[config.mk]
export PLATFORM = ihp-sg13g2
export DESIGN_NAME = ifu_fetch
export DESIGN_NICKNAME = d
export VERILOG_FILES = /design/src/rtl/ifu_fetch_pkg.sv /design/src/rtl/ifu_ibuf.sv /design/src/rtl/ifu_fetch.sv
export SDC_FILE = /design/constraint.sdc
export NUM_CORES = 1
export LEC_CHECK = 0
export BUFFER_PORTS_ARGS = -buffer_cell sg13g2_buf_2
export CAP_MARGIN = 25
export CELL_PAD_IN_SITES_DETAIL_PLACEMENT = 2
export CELL_PAD_IN_SITES_GLOBAL_PLACEMENT = 2
export CORE_MARGIN = 20
export CORE_UTILIZATION = 34
export DETAILED_ROUTE_END_ITERATION = 8
export PLACE_DENSITY_LB_ADDON = 0.1
export SYNTH_ARGS = -nofsm -noshare
export SYNTH_HDL_FRONTEND = slang
export SYNTH_SLANG_ARGS = --single-unit
[constraint.sdc]
create_clock -name clk -period 1.2 [get_ports clk]
set_input_delay 0.24 -clock clk [delete_from_list [all_inputs] [get_ports clk]]
set_output_delay 0.24 -clock clk [all_outputs]
set_load 0.05 [all_outputs]
[src/rtl/ifu_fetch_pkg.sv]
// ifu_fetch_pkg: shared constants and state encoding for the instruction-fetch
// stage (ifu_fetch) and its holding register (ifu_ibuf).
//   IFU_PC_SIZE    - width of the fetch PC and request address
//   IFU_INSTR_SIZE - width of an instruction word
//   IFU_RESET_PC   - first fetch address after reset
//   ifu_state_e    - fetch FSM encoding (2 bits)
package ifu_fetch_pkg;

  localparam int          IFU_PC_SIZE    = 32;
  localparam int          IFU_INSTR_SIZE = 32;
  localparam logic [31:0] IFU_RESET_PC   = 32'h0000_0000;

  typedef enum logic [1:0] {
    S_IDLE = 2'd0,
    S_REQ  = 2'd1,
    S_WAIT = 2'd2,
    S_OUT  = 2'd3
  } ifu_state_e;

endpackage

[src/rtl/ifu_ibuf.sv]
// ifu_ibuf: one-entry holding register for the fetched instruction, its PC
// and its bus-error flag, presented to predecode/decode.
//   clk, rst_n         - clock, async active-low reset
//   load               - capture ld_instr/ld_pc/ld_err
//   flush              - discard held instruction (clears instr/err)
//   ld_instr/pc/err    - values to capture
//   instr, pc, err     - held values
module ifu_ibuf #(
  parameter int                   PC_SIZE    = 32,
  parameter int                   INSTR_SIZE = 32,
  parameter logic [PC_SIZE-1:0]   RESET_PC   = '0
) (
  input  logic                  clk,
  input  logic                  rst_n,
  input  logic                  load,
  input  logic                  flush,
  input  logic [INSTR_SIZE-1:0] ld_instr,
  input  logic [PC_SIZE-1:0]    ld_pc,
  input  logic                  ld_err,
  output logic [INSTR_SIZE-1:0] instr,
  output logic [PC_SIZE-1:0]    pc,
  output logic                  err
);

  always_ff @(posedge clk or negedge rst_n) begin
    if (!rst_n) begin
      instr <= '0;
      pc    <= RESET_PC;
      err   <= 1'b0;
    end else if (load) begin
      instr <= ld_instr;
      pc    <= ld_pc;
      err   <= ld_err;
    end else if (flush) begin
      // pc is left alone: it is meaningless once valid drops
      instr <= '0;
      err   <= 1'b0;
    end
  end

endmodule

[src/rtl/ifu_fetch.sv]
// ifu_fetch: non-pipelined instruction-fetch stage. Owns the fetch PC, issues
// one memory request at a time and holds the returned instruction for
// predecode. Next PC comes from predecode (pd_pc_next) or an EX redirect.
//   clk, rst_n                     - clock, async active-low reset
//   ifu_req_valid/ready/addr       - instruction-memory request channel
//   ifu_rsp_valid/instr/err        - memory response (always accepted)
//   ifu_o_valid/ready/instr/pc/err - instruction handed to predecode
//   pd_pc_next                     - next PC from predecode while ifu_o_valid
//   pc_sel, ex_pc                  - single-cycle redirect strobe and target
module ifu_fetch import ifu_fetch_pkg::*; #(
  parameter int                 PC_SIZE    = IFU_PC_SIZE,
  parameter int                 INSTR_SIZE = IFU_INSTR_SIZE,
  parameter logic [PC_SIZE-1:0] RESET_PC   = IFU_RESET_PC
) (
  input  logic                  clk,
  input  logic                  rst_n,
  output logic                  ifu_req_valid,
  input  logic                  ifu_req_ready,
  output logic [PC_SIZE-1:0]    ifu_req_addr,
  input  logic                  ifu_rsp_valid,
  input  logic [INSTR_SIZE-1:0] ifu_rsp_instr,
  input  logic                  ifu_rsp_err,
  output logic                  ifu_o_valid,
  input  logic                  ifu_o_ready,
  output logic [INSTR_SIZE-1:0] ifu_o_instr,
  output logic [PC_SIZE-1:0]    ifu_o_pc,
  output logic                  ifu_o_err,
  input  logic [PC_SIZE-1:0]    pd_pc_next,
  input  logic                  pc_sel,
  input  logic [PC_SIZE-1:0]    ex_pc
);

  ifu_state_e         state_q, state_d;
  logic [PC_SIZE-1:0] pc_q, pc_d;
  logic               drop_q, drop_d;   // outstanding response is stale
  logic               buf_load, buf_flush;

  always_ff @(posedge clk or negedge rst_n) begin
    if (!rst_n) begin
      state_q <= S_IDLE;
      pc_q    <= RESET_PC;
      drop_q  <= 1'b0;
    end else begin
      state_q <= state_d;
      pc_q    <= pc_d;
      drop_q  <= drop_d;
    end
  end

  always_comb begin
    state_d   = state_q;
    pc_d      = pc_q;
    drop_d    = drop_q;
    buf_load  = 1'b0;
    buf_flush = 1'b0;
    case (state_q)
      S_IDLE: state_d = S_REQ;
      S_REQ: begin
        if (ifu_req_ready) begin
          state_d = S_WAIT;
          // redirect on the handshake cycle: the request is already gone
          if (pc_sel) drop_d = 1'b1;
        end
      end
      S_WAIT: begin
        if (ifu_rsp_valid) begin
          if (drop_q || pc_sel) begin
            // stale response: refetch from the (already redirected) pc
            drop_d  = 1'b0;
            state_d = S_REQ;
          end else begin
            buf_load = 1'b1;
            state_d  = S_OUT;
          end
        end else if (pc_sel) begin
          drop_d = 1'b1;
        end
      end
      S_OUT: begin
        if (pc_sel) begin
          buf_flush = 1'b1;
          state_d   = S_REQ;
        end else if (ifu_o_ready) begin
          pc_d    = pd_pc_next;
          state_d = S_REQ;
        end
      end
      default: state_d = S_IDLE;
    endcase
    // redirect wins over every other pc source, in every state
    if (pc_sel) pc_d = ex_pc;
  end

  assign ifu_req_valid = (state_q == S_REQ);
  assign ifu_req_addr  = pc_q;
  assign ifu_o_valid   = (state_q == S_OUT);

  ifu_ibuf #(
    .PC_SIZE    (PC_SIZE),
    .INSTR_SIZE (INSTR_SIZE),
    .RESET_PC   (RESET_PC)
  ) u_ibuf (
    .clk      (clk),
    .rst_n    (rst_n),
    .load     (buf_load),
    .flush    (buf_flush),
    .ld_instr (ifu_rsp_instr),
    .ld_pc    (pc_q),
    .ld_err   (ifu_rsp_err),
    .instr    (ifu_o_instr),
    .pc       (ifu_o_pc),
    .err      (ifu_o_err)
  );

endmodule

==> results of run 1 <==
## cell families after synthesis
logic type      after synthesis  synth area share [%]
compound gates                7                0.9365
buf+inv                      19                 3.016
flops                       100                 61.70
mux                         130                 29.71
simple gates                 41                 4.639
## synthesized netlist by cell type, drive strengths merged
library cell  count
a21o              1
a21oi             4
a22oi             1
and2             34
buf              18
dfrbpq          100
inv               1
mux2            130
nand2b            1
nand3             2
nor2              2
nor2b             2
o21ai             1
## placed cells by master (no fill, tap or decap)
cell and count:
buf_16 16, dfrbpq_2 1, buf_4 8, nor2b_1 1, nand2b_1 1, a21oi_1 3, and2_1 34, o21ai_1 1
inv_1 13, buf_2 215, a22oi_1 1, nand3_1 2, nor2b_2 1, buf_1 19, a21o_1 1, mux2_1 130
nor2_1 2, a21oi_2 1, buf_8 5, dfrbpq_1 99
## metal layers
metal	vias to the layer above	wire, um	GRT usage, %
Metal1	1637	-	-
Metal2	1340	10840	17.95
Metal3	2	8828	11.34
Metal4	0	3	0
Metal5	-	0	0
## through the flow
step	utilization [%]	cells	total power [W]	worst slack, ns
2_1_floorplan	-	297	0.008567	0.1425
4_1_cts	48.06	554	0.01296	0.04802
3_3_place_gp	44.40	525	0.009833	0.07710
3_5_place_dp	44.40	525	0.009891	0.06166
6_report	48.11	554	0.01281	0.05464
5_1_grt	48.11	554	0.01330	0.01223
## cell type report
cell class	instances	area, um^2	share of cell area [%]
clock buffers	17	749.3	6.923
clock inverters	12	65.32	0.6034
inverters	1	5.443	0.05028
multi-input cells	178	2805	25.91
flip-flops and latches	100	4901	45.27
repair buffers	246	2299	21.24
## critical path: stages, from the launching register on
cell      delay (ns)
dfrbpq_1        0.27
nor2b_2         0.19
buf_4           0.15
## flip-flops by register name (all words and copies together), names as in the netlist
name,cells
ifu_req_addr,32
drop_q,1
u_ibuf.instr,32
state_q,2
u_ibuf.err,1
u_ibuf.pc,32
## path summary, 6_finish.rpt
kind                                               start                         to  slack, ns  cells after the start
worst max-delay path              state_q[0]$_DFFE_PN0P_              ifu_req_valid       0.05                      2
worst min-delay path                       ifu_req_ready     state_q[0]$_DFFE_PN0P_       0.14                      2
worst max register to register    state_q[0]$_DFFE_PN0P_  u_ibuf.pc[16]$_DFFE_PN0P_       0.10                      5
worst min register to register  u_ibuf.pc[1]$_DFFE_PN0P_   u_ibuf.pc[1]$_DFFE_PN0P_       0.32                      1
max in group asynchronous                          rst_n  u_ibuf.pc[11]$_DFFE_PN0P_       0.54                      3
min in group asynchronous                          rst_n   u_ibuf.pc[9]$_DFFE_PN0P_       0.20                      1
## power groups by stage
stage          Combinational, W  Clock (W)  Sequential, W
4_1_cts                 0.00366    0.00308        0.00622
5_1_grt                 0.00380    0.00321        0.00630
2_1_floorplan          0.000939          0        0.00763
3_3_place_gp            0.00360          0        0.00623
3_5_place_dp            0.00364          0        0.00625
6_report                0.00359    0.00302        0.00620
## what timing repair did
item | in CTS | in global routing
hold endpoints to repair | 0 | 0
resized for setup | 2 | 3
setup endpoints to repair | 1 | 29
==> summary.md, run 1 <==
| Metric | Value |
|---|---|
| Status | `finished with violations` |
| Failing checks | `fanout limit` |
| Switch share | `28.54%` |
| CP required | `0.96 ns` |
| Worst hold slack | `0.1355 ns` |
| Gr usage total | `7.143%` |
| H-tree depth | `4` |
| Largest net degree at the start of global routing | `17` |
| Synth area leader | `dfrbpq_1` |
| Effective utilization at floorplan | `35.28%` |
| Combinational share of power | `28.1%` |
| Min Tclk post-route | `1.145 ns` |
| Detailed Route WL | `19,670 um` |
| Tcrit/Tclk final | `95.45%` |
| Peak VDD IR | `12,430 uV` |
| Synth warnings | `1` |
| Sequential share of power | `48.4%` |
| Num ports | `202` |
| Detail Placement HPWL | `16,370 um` |
| Critical-path maximum fanout | `8` |
| Gpl congestion | `0.5787` |
| Final Hold Viols | `0` |
| Tapcells inserted | `0` |
| Library cells used by synthesis | `17` |
| P_sw | `0.003655 W` |
| Register area share after synthesis | `61.70%` |
| First-pass detailed-route iteration total | `4` |
| Clock Power Share | `23.5%` |
| Fillers | `1,342` |
| CTS max path bufs | `2` |
| Synth Register Bits | `100` |
| Max Clk Rate | `0.8731 GHz` |
| Kind of critical path | `reg2out` |
| Grt total ovfl | `0` |
| Unrepaired setup endpoints after global routing | `false` |
| CTS tree | `built` |
| Max Cap Violations | `0` |
| Max_slew headroom | `90.12%` |
| Num CTS Buffers | `17` |
| # port buffers | `201` |
| Pleak | `808.8 nW` |
| Initial antenna violation count | `0` |
| Syn-to-layout area delta | `36.33%` |
| Worst slew pin tran | `0.2478 ns` |
| Setup TNS Final | `0 ns` |
| Starting DRT DRC Count | `80` |
| Final instance area | `10,820 um^2` |
| Antenna fix cells | `0` |
| Synthesized area per cell | `26.73 um^2` |
| Synth area leaders | `dfrbpq_1 (62%), mux2_1 (30%), and2_1 (3.9%)` |
| DR vias/cell | `5.377` |
| Final Skew | `0.004285 ns` |
| Core Box Area | `22,500 um^2` |
| Sink Count | `100` |
| Area after DPL | `9992 um^2` |
| Pwr Density | `1183 nW/um^2` |
| Layout Nets | `647` |
| Skew-Pair Late Insertion Delay | `0.30 ns` |
| Clk pin slew, worst setup/hold paths | `0.03 ns` |
| Worst setup SP type | `register` |
| HP Class | `in2reg` |
| Vias | `2,979` |
| Vias in the first global route | `3,656` |
| Pins Over Slew Limit | `0` |
| Die Wd | `192.8 um` |
| CTS Hold Bufs | `0` |
| CP Data Arrival Time | `0.91 ns` |
| Share of layout cells above drive strength 1 | `44.58%` |
| Synth Cell Area | `7940 um^2` |
| # DRC | `0` |
| FP Rows | `39` |
| Antenna-violating nets left | `0` |
| Syn Inst Count | `297` |
| Setup bufs post-CTS | `0` |
| Die Y | `192.8 um` |
| Wire per inst | `35.51 um` |
| Internal power | `0.009151 W` |
| Worst setup EP type | `output pin` |
| Syn_nets | `400` |
| Die area | `37,180 um^2` |
| Global-route wire length before repair | `28,680 um` |
| Root buffer cell | `buf_8` |
| Area share of the largest cell type after synthesis | `61.70%` |
| Setup Viol. Count Final | `0` |
| Max-fanout violation count | `1` |
No activity file was read; power rests on OpenSTA's default activity.
==> inputs of run 2 (changes only) <==
Settings changed: SETUP_SLACK_MARGIN from default to 0.2.
==> run 2 against run 1 <==
Sequential cell count did not move. Largest cell class unchanged. Clock-buffer cell count unchanged. Clock power barely moved. Clock skew grew 0.00085 ns. Combinational power is 9.7% higher. Routed wire length increased by 5.2%. Critical endpoint is now ifu_o_valid. Worst hold slack got worse by 0.013 ns. Sequential share of layout area down 2.4 points. Largest power group unchanged. Total power is 2.8% higher. Design area up 5.6%. The run still ends with fanout limit unresolved.
==> summary.md, run 2 (synthesis gave the netlist of run 1 again) <==
| Metric | Value |
|---|---|
| Status | `finished with violations` |
| Failing checks | `fanout limit` |
| Grt total ovfl | `0` |
| CTS tree | `built` |
| Setup TNS Final | `0 ns` |
| # port buffers | `201` |
| DR vias/cell | `5.397` |
| Unrepaired setup endpoints after global routing | `true` |
| Pleak | `775.8 nW` |
| Gr usage total | `7.323%` |
| # DRC | `0` |
| Starting DRT DRC Count | `115` |
| Placed cell count | `533` |
| Num CTS Buffers | `17` |
| Tapcells inserted | `0` |
| Vias in the first global route | `3,716` |
| Antenna fix cells | `0` |
| Min Tclk post-route | `1.028 ns` |
| Total power draw | `0.01317 W` |
| Pins Over Slew Limit | `0` |
| Detail Placement HPWL | `16,740 um` |
| CTS Hold Bufs | `0` |
| Max Clk Rate | `0.9729 GHz` |
| Final Skew | `0.005133 ns` |
| CTS max path bufs | `2` |
| Syn-to-layout area delta | `43.94%` |
| Largest net degree at the start of global routing | `17` |
| First-pass detailed-route iteration total | `4` |
| Setup Viol. Count Final | `0` |
| Effective utilization at floorplan | `35.28%` |
| Worst setup SP type | `register` |
| Final Hold Viols | `0` |
| Crit path largest cell delay | `0.20 ns` |
| Max-fanout violation count | `1` |
| Share of layout cells above drive strength 1 | `44.86%` |
| Worst slew pin tran | `0.2354 ns` |
| Critical-path maximum fanout | `4` |
| Layout Cells excl Fill | `584` |
| Global-route wire length before repair | `29,490 um` |
| CP required | `0.96 ns` |
| Gpl congestion | `0.5929` |
| Detailed Route WL | `20,690 um` |
| Crit-path most repeated cell | `buf_8` |
| Skew-Pair Late Insertion Delay | `0.30 ns` |
| Vias | `3,152` |
| Wire per inst | `35.43 um` |
| Worst path top cell family by delay | `flip-flops` |
| Die Y | `192.8 um` |
| Num ports | `202` |
| Fillers | `1,338` |
| Crit path cell chain | `buf_8 -> and2_2 -> buf_8` |
| Clk pin slew, worst setup/hold paths | `0.03 ns` |
| Layout Nets | `677` |
| H-tree depth | `4` |
| HP Class | `in2reg` |
| Kind of critical path | `reg2out` |
| Worst setup EP type | `output pin` |
| Most common cell after layout, fill and taps aside | `buf_2` |
| Die area | `37,180 um^2` |
| Worst-path cell with the longest stage delay | `dfrbpq_2` |
| CP Data Arrival Time | `0.79 ns` |
| Peak VDD IR | `9685 uV` |
| Pwr Density | `1152 nW/um^2` |
| Max Cap Violations | `0` |
| Most frequent cells in the layout | `buf_2 (209), mux2_1 (130), dfrbpq_1 (98)` |
| Core Box Area | `22,500 um^2` |
| Max_slew headroom | `90.61%` |
| Sink Count | `100` |
| Initial antenna violation count | `0` |
| Tcrit/Tclk final | `85.66%` |
| Crit path buf inv count | `2` |
| Antenna-violating nets left | `0` |
| Root buffer cell | `buf_8` |
| Die Wd | `192.8 um` |
| FP Rows | `39` |
[run 2: path summary, 6_finish.rpt]
check                                                    end  cells after the start  slack, ns                     start
worst min-delay path                  state_q[0]$_DFFE_PN0P_                      2       0.12             ifu_req_ready
min in group asynchronous       ifu_req_addr[29]$_DFFE_PN0P_                      1       0.19                     rst_n
max in group asynchronous       u_ibuf.instr[10]$_DFFE_PN0P_                      3       0.55                     rst_n
worst max register to register   u_ibuf.instr[1]$_DFFE_PN0P_                      7       0.22    state_q[1]$_DFFE_PN0P_
worst max-delay path                             ifu_o_valid                      3       0.17    state_q[1]$_DFFE_PN0P_
worst min register to register      u_ibuf.pc[4]$_DFFE_PN0P_                      1       0.32  u_ibuf.pc[4]$_DFFE_PN0P_
[run 2: worst register-to-register path, stage by stage (launching register included)]
cell      delay (ns)
dfrbpq_2        0.20
buf_2           0.09
nand3_1         0.09
buf_4           0.12
buf_8           0.09
buf_8           0.08
and2_1          0.08
mux2_1          0.11
[run 2: report_power, final]
part / total [W] / internal [W] / switching, W
sequential: 0.00621 / 0.00581 / 0.000393
combinational: 0.00394 / 0.00157 / 0.00237
clock: 0.00302 / 0.00202 / 0.000991
[run 2: timing repair]
action                                  in CTS  in global routing
setup buffers                                6                 16
endpoints found under the setup margin      83                 78
gates cloned                                 0                  0
resized for setup                           24                 35
pin swaps                                    1                  1
[run 2: layout make-up]
cell class / instances / area (um^2) / area share (%)
clock buffers: 17 / 749.3 / 6.557
repair buffers: 276 / 2892 / 25.31
clock inverters: 12 / 65.32 / 0.5715
flip-flops and latches: 100 / 4903 / 42.90
inverters: 1 / 5.443 / 0.04763
multi-input cells: 178 / 2814 / 24.62
[run 2: per-layer routing]
layer   routed length, um  track usage [%]  part of all wire, %
Metal3               9010            11.43                   44
Metal2              11650            18.66                   56
Metal4                 34                0                 0.16
Metal5                  0                0                    0
[run 2: stage by stage]
stage	worst slack (ns)	instance area, um^2	hold slack (ns)	utilization (%)
after CTS	0.1303	10980	0.1126	48.81
after global placement	0.07129	10010	0.2873	44.48
after global routing	0.1253	11430	0.1125	50.79
after floorplan	0.2101	7942	0.2815	-
final	0.1721	11430	0.1224	50.79
after detailed placement	0.003502	10010	0.2950	44.48
==> inputs of run 3 (changes only) <==
Settings changed: ABC_AREA from default to 1, CORE_ASPECT_RATIO from default to 1.2, CORE_UTILIZATION 34 to 30.
==> run 3 against run 2 <==
The run still ends with fanout limit unresolved. Clock power about the same. Combinational power up 6.3%. Synthesized cell count up 72%. Via count up 32%. Critical endpoint is now u_ibuf.pc[12]$_DFFE_PN0P_. Largest cell class unchanged. Highest routed layer unchanged.
==> summary.md, run 3 <==
| Metric | Value |
|---|---|
| Worst setup SP type | `register` |
| Kind of critical path | `reg2reg` |
| Starting DRT DRC Count | `114` |
| Final Hold Viols | `0` |
| Max Cap Violations | `0` |
| Synth area leaders | `dfrbpq_1 (60%), nand2_1 (15%), o21ai_1 (11%)` |
| Reg2reg start | `state_q[1]$_DFFE_PN0P_` |
| Total power draw | `0.01361 W` |
| Initial antenna violation count | `0` |
| Core Box Area | `26,610 um^2` |
| Num CTS Buffers | `17` |
| CTS tree | `built` |
| Num ports | `202` |
| Pleak | `999.3 nW` |
| Worst slew pin tran | `0.2377 ns` |
| Clk pin slew, worst setup/hold paths | `0.03 ns` |
| Antenna-violating nets left | `0` |
| Grt total ovfl | `0` |
| Detail Placement HPWL | `19,460 um` |
| Most common cell after layout, fill and taps aside | `buf_2` |
| P_sw | `0.004299 W` |
| FF-to-FF path depth | `7` |
| Fillers | `1,744` |
| Die Wd | `190.3 um` |
| Setup Viol. Count Final | `0` |
| Area share of the largest cell type after synthesis | `60.23%` |
| Most frequent cells after synthesis | `nand2_1 (165), dfrbpq_1 (100), o21ai_1 (96), inv_1 (69), nand3_1 (35)` |
| Skew-Pair Late Insertion Delay | `0.30 ns` |
| Failing checks | `fanout limit` |
| Pins Over Slew Limit | `0` |
| Die Y | `220.4 um` |
| Register area share after synthesis | `60.23%` |
| Library cells used by synthesis | `16` |
| Pwr Density | `1157 nW/um^2` |
| Min Tclk post-route | `1.006 ns` |
| Syn Inst Count | `512` |
| Combinational share of power | `30.8%` |
| Syn-to-layout area delta | `44.57%` |
| Clock Power Share | `22.4%` |
| # DRC | `0` |
| Worst setup EP type | `register` |
| Sequential share of power | `46.8%` |
| CP Data Arrival Time | `1.15 ns` |
| Unrepaired setup endpoints after global routing | `true` |
| Internal power | `0.009309 W` |
| Largest net degree at the start of global routing | `17` |
| # port buffers | `201` |
| Tapcells inserted | `0` |
| Synth Cell Area | `8134 um^2` |
| Die area | `41,940 um^2` |
| Tcrit/Tclk final | `83.80%` |
| Vias in the first global route | `4,691` |
| Critical-path maximum fanout | `8` |
| Top FF cell, synth | `dfrbpq_1` |
| FP Rows | `47` |
| Worst hold slack | `0.1118 ns` |
| Wire per inst | `29.78 um` |
| Syn_nets | `615` |
| CTS Hold Bufs | `0` |
| CP required | `1.35 ns` |
| Count leader, synth | `nand2_1` |
| Most frequent cells in the layout | `buf_2 (216), nand2_1 (160), dfrbpq_1 (98)` |
| Synth warnings | `1` |
| Synth Register Bits | `100` |
| Layout Nets | `885` |
| Max Clk Rate | `0.9945 GHz` |
| First-pass detailed-route iteration total | `4` |
| Global-route wire length before repair | `35,120 um` |
| Status | `finished with violations` |
| Max-fanout violation count | `1` |
| Root buffer cell | `buf_8` |
| Switch share | `31.59%` |
| Final Skew | `0.002996 ns` |
| Hold Path Stages | `3` |
| Max_slew headroom | `90.52%` |
| Worst Min Path Start | `ifu_rsp_instr[0]` |
| Antenna fix cells | `0` |
| Gr usage total | `7.574%` |
| Peak VDD IR | `20,540 uV` |
| H-tree depth | `4` |
| DR vias/cell | `5.265` |
| Setup TNS Final | `0 ns` |
| Synth area leader | `dfrbpq_1` |
| Share of layout cells above drive strength 1 | `35.73%` |
| Gpl congestion | `0.5754` |
| Effective utilization at floorplan | `30.57%` |
| HP Class | `in2reg` |
| Synthesized area per cell | `15.89 um^2` |
| CTS max path bufs | `2` |
| Vias | `4,170` |
| Detailed Route WL | `23,580 um` |
| Sink Count | `100` |
| CP Launch Point | `state_q[1]$_DFFE_PN0P_` |
run 3: changes by cell type in the layout (fill, tap and decap cells not counted), moves of 8 or more:
cell / previous run / this run
nand2_1: 0 / 160
mux2_1: 130 / 0
buf_1: 38 / 30
and2_1: 33 / 0
o21ai_1: 1 / 96
buf_8: 17 / 25
inv_1: 13 / 78
nand3_1: 2 / 35
run 3: area by class of cell:
type	instances	area, um^2	share of cell area, %
clock inverter	12	65.32	0.5555
sequential	100	4903	41.69
inverter	70	399.2	3.395
multi-input combinational	311	2540	21.60
timing repair buffer	282	3103	26.38
clock buffer	17	749.3	6.372
run 3: final timing paths:
path | to | slack (ns)
setup / recovery | u_ibuf.pc[12]$_DFFE_PN0P_ | 0.19
hold reg to reg | u_ibuf.pc[0]$_DFFE_PN0P_ | 0.29
max in group asynchronous | u_ibuf.pc[0]$_DFFE_PN0P_ | 0.64
hold / removal | u_ibuf.instr[0]$_DFFE_PN0P_ | 0.11
min in group asynchronous | u_ibuf.instr[12]$_DFFE_PN0P_ | 0.23
setup reg to reg | u_ibuf.pc[12]$_DFFE_PN0P_ | 0.19
run 3: power by group through the flow:
stage | clock [W] | combinational (W) | sequential [W]
after floorplan | 0 | 0.000872 | 0.00793
after global placement | 0 | 0.00390 | 0.00639
after detailed placement | 0 | 0.00398 | 0.00641
after CTS | 0.00311 | 0.00414 | 0.00638
after global routing | 0.00324 | 0.00449 | 0.00647
final | 0.00305 | 0.00419 | 0.00637
run 3: timing repair:
action	CTS	global route
gates resized for setup	35	38
setup buffers	4	6
setup endpoints to repair	63	85
gates cloned	0	0
pin swaps	6	7
run 3: through the flow:
step	cells	worst slack [ns]	cell area, um^2	util (%)
after global routing	792	0.1465	11760	44.20
after detailed placement	753	0.005560	10380	39.01
after CTS	786	0.1856	11410	42.89
after global placement	753	0.08770	10380	39.01
after floorplan	512	0.2699	8136	-
final	792	0.1944	11760	44.20
run 3: layer usage:
metal | GRT usage [%] | up-vias | wire (um)
Metal1 | - | 2250 | -
Metal3 | 11.85 | 16 | 10400
Metal2 | 19.31 | 1904 | 13100
Metal5 | 0 | - | 0
Metal4 | 0 | 0 | 79
run 3: critical path, cell delays in order (launching register included):
cell and delay (ns):
dfrbpq_2 0.21, inv_2 0.04, nor2_2 0.07, nand3_1 0.12, buf_8 0.14, buf_16 0.09, buf_8 0.08, o21ai_1 0.12
run 3: cell families after synthesis:
| logic type | Yosys count | share of synthesized area (%) |
|---|---|---|
| buf+inv | 101 | 8.856 |
| compound gates | 99 | 11.04 |
| simple gates | 212 | 19.88 |
| flops | 100 | 60.23 |
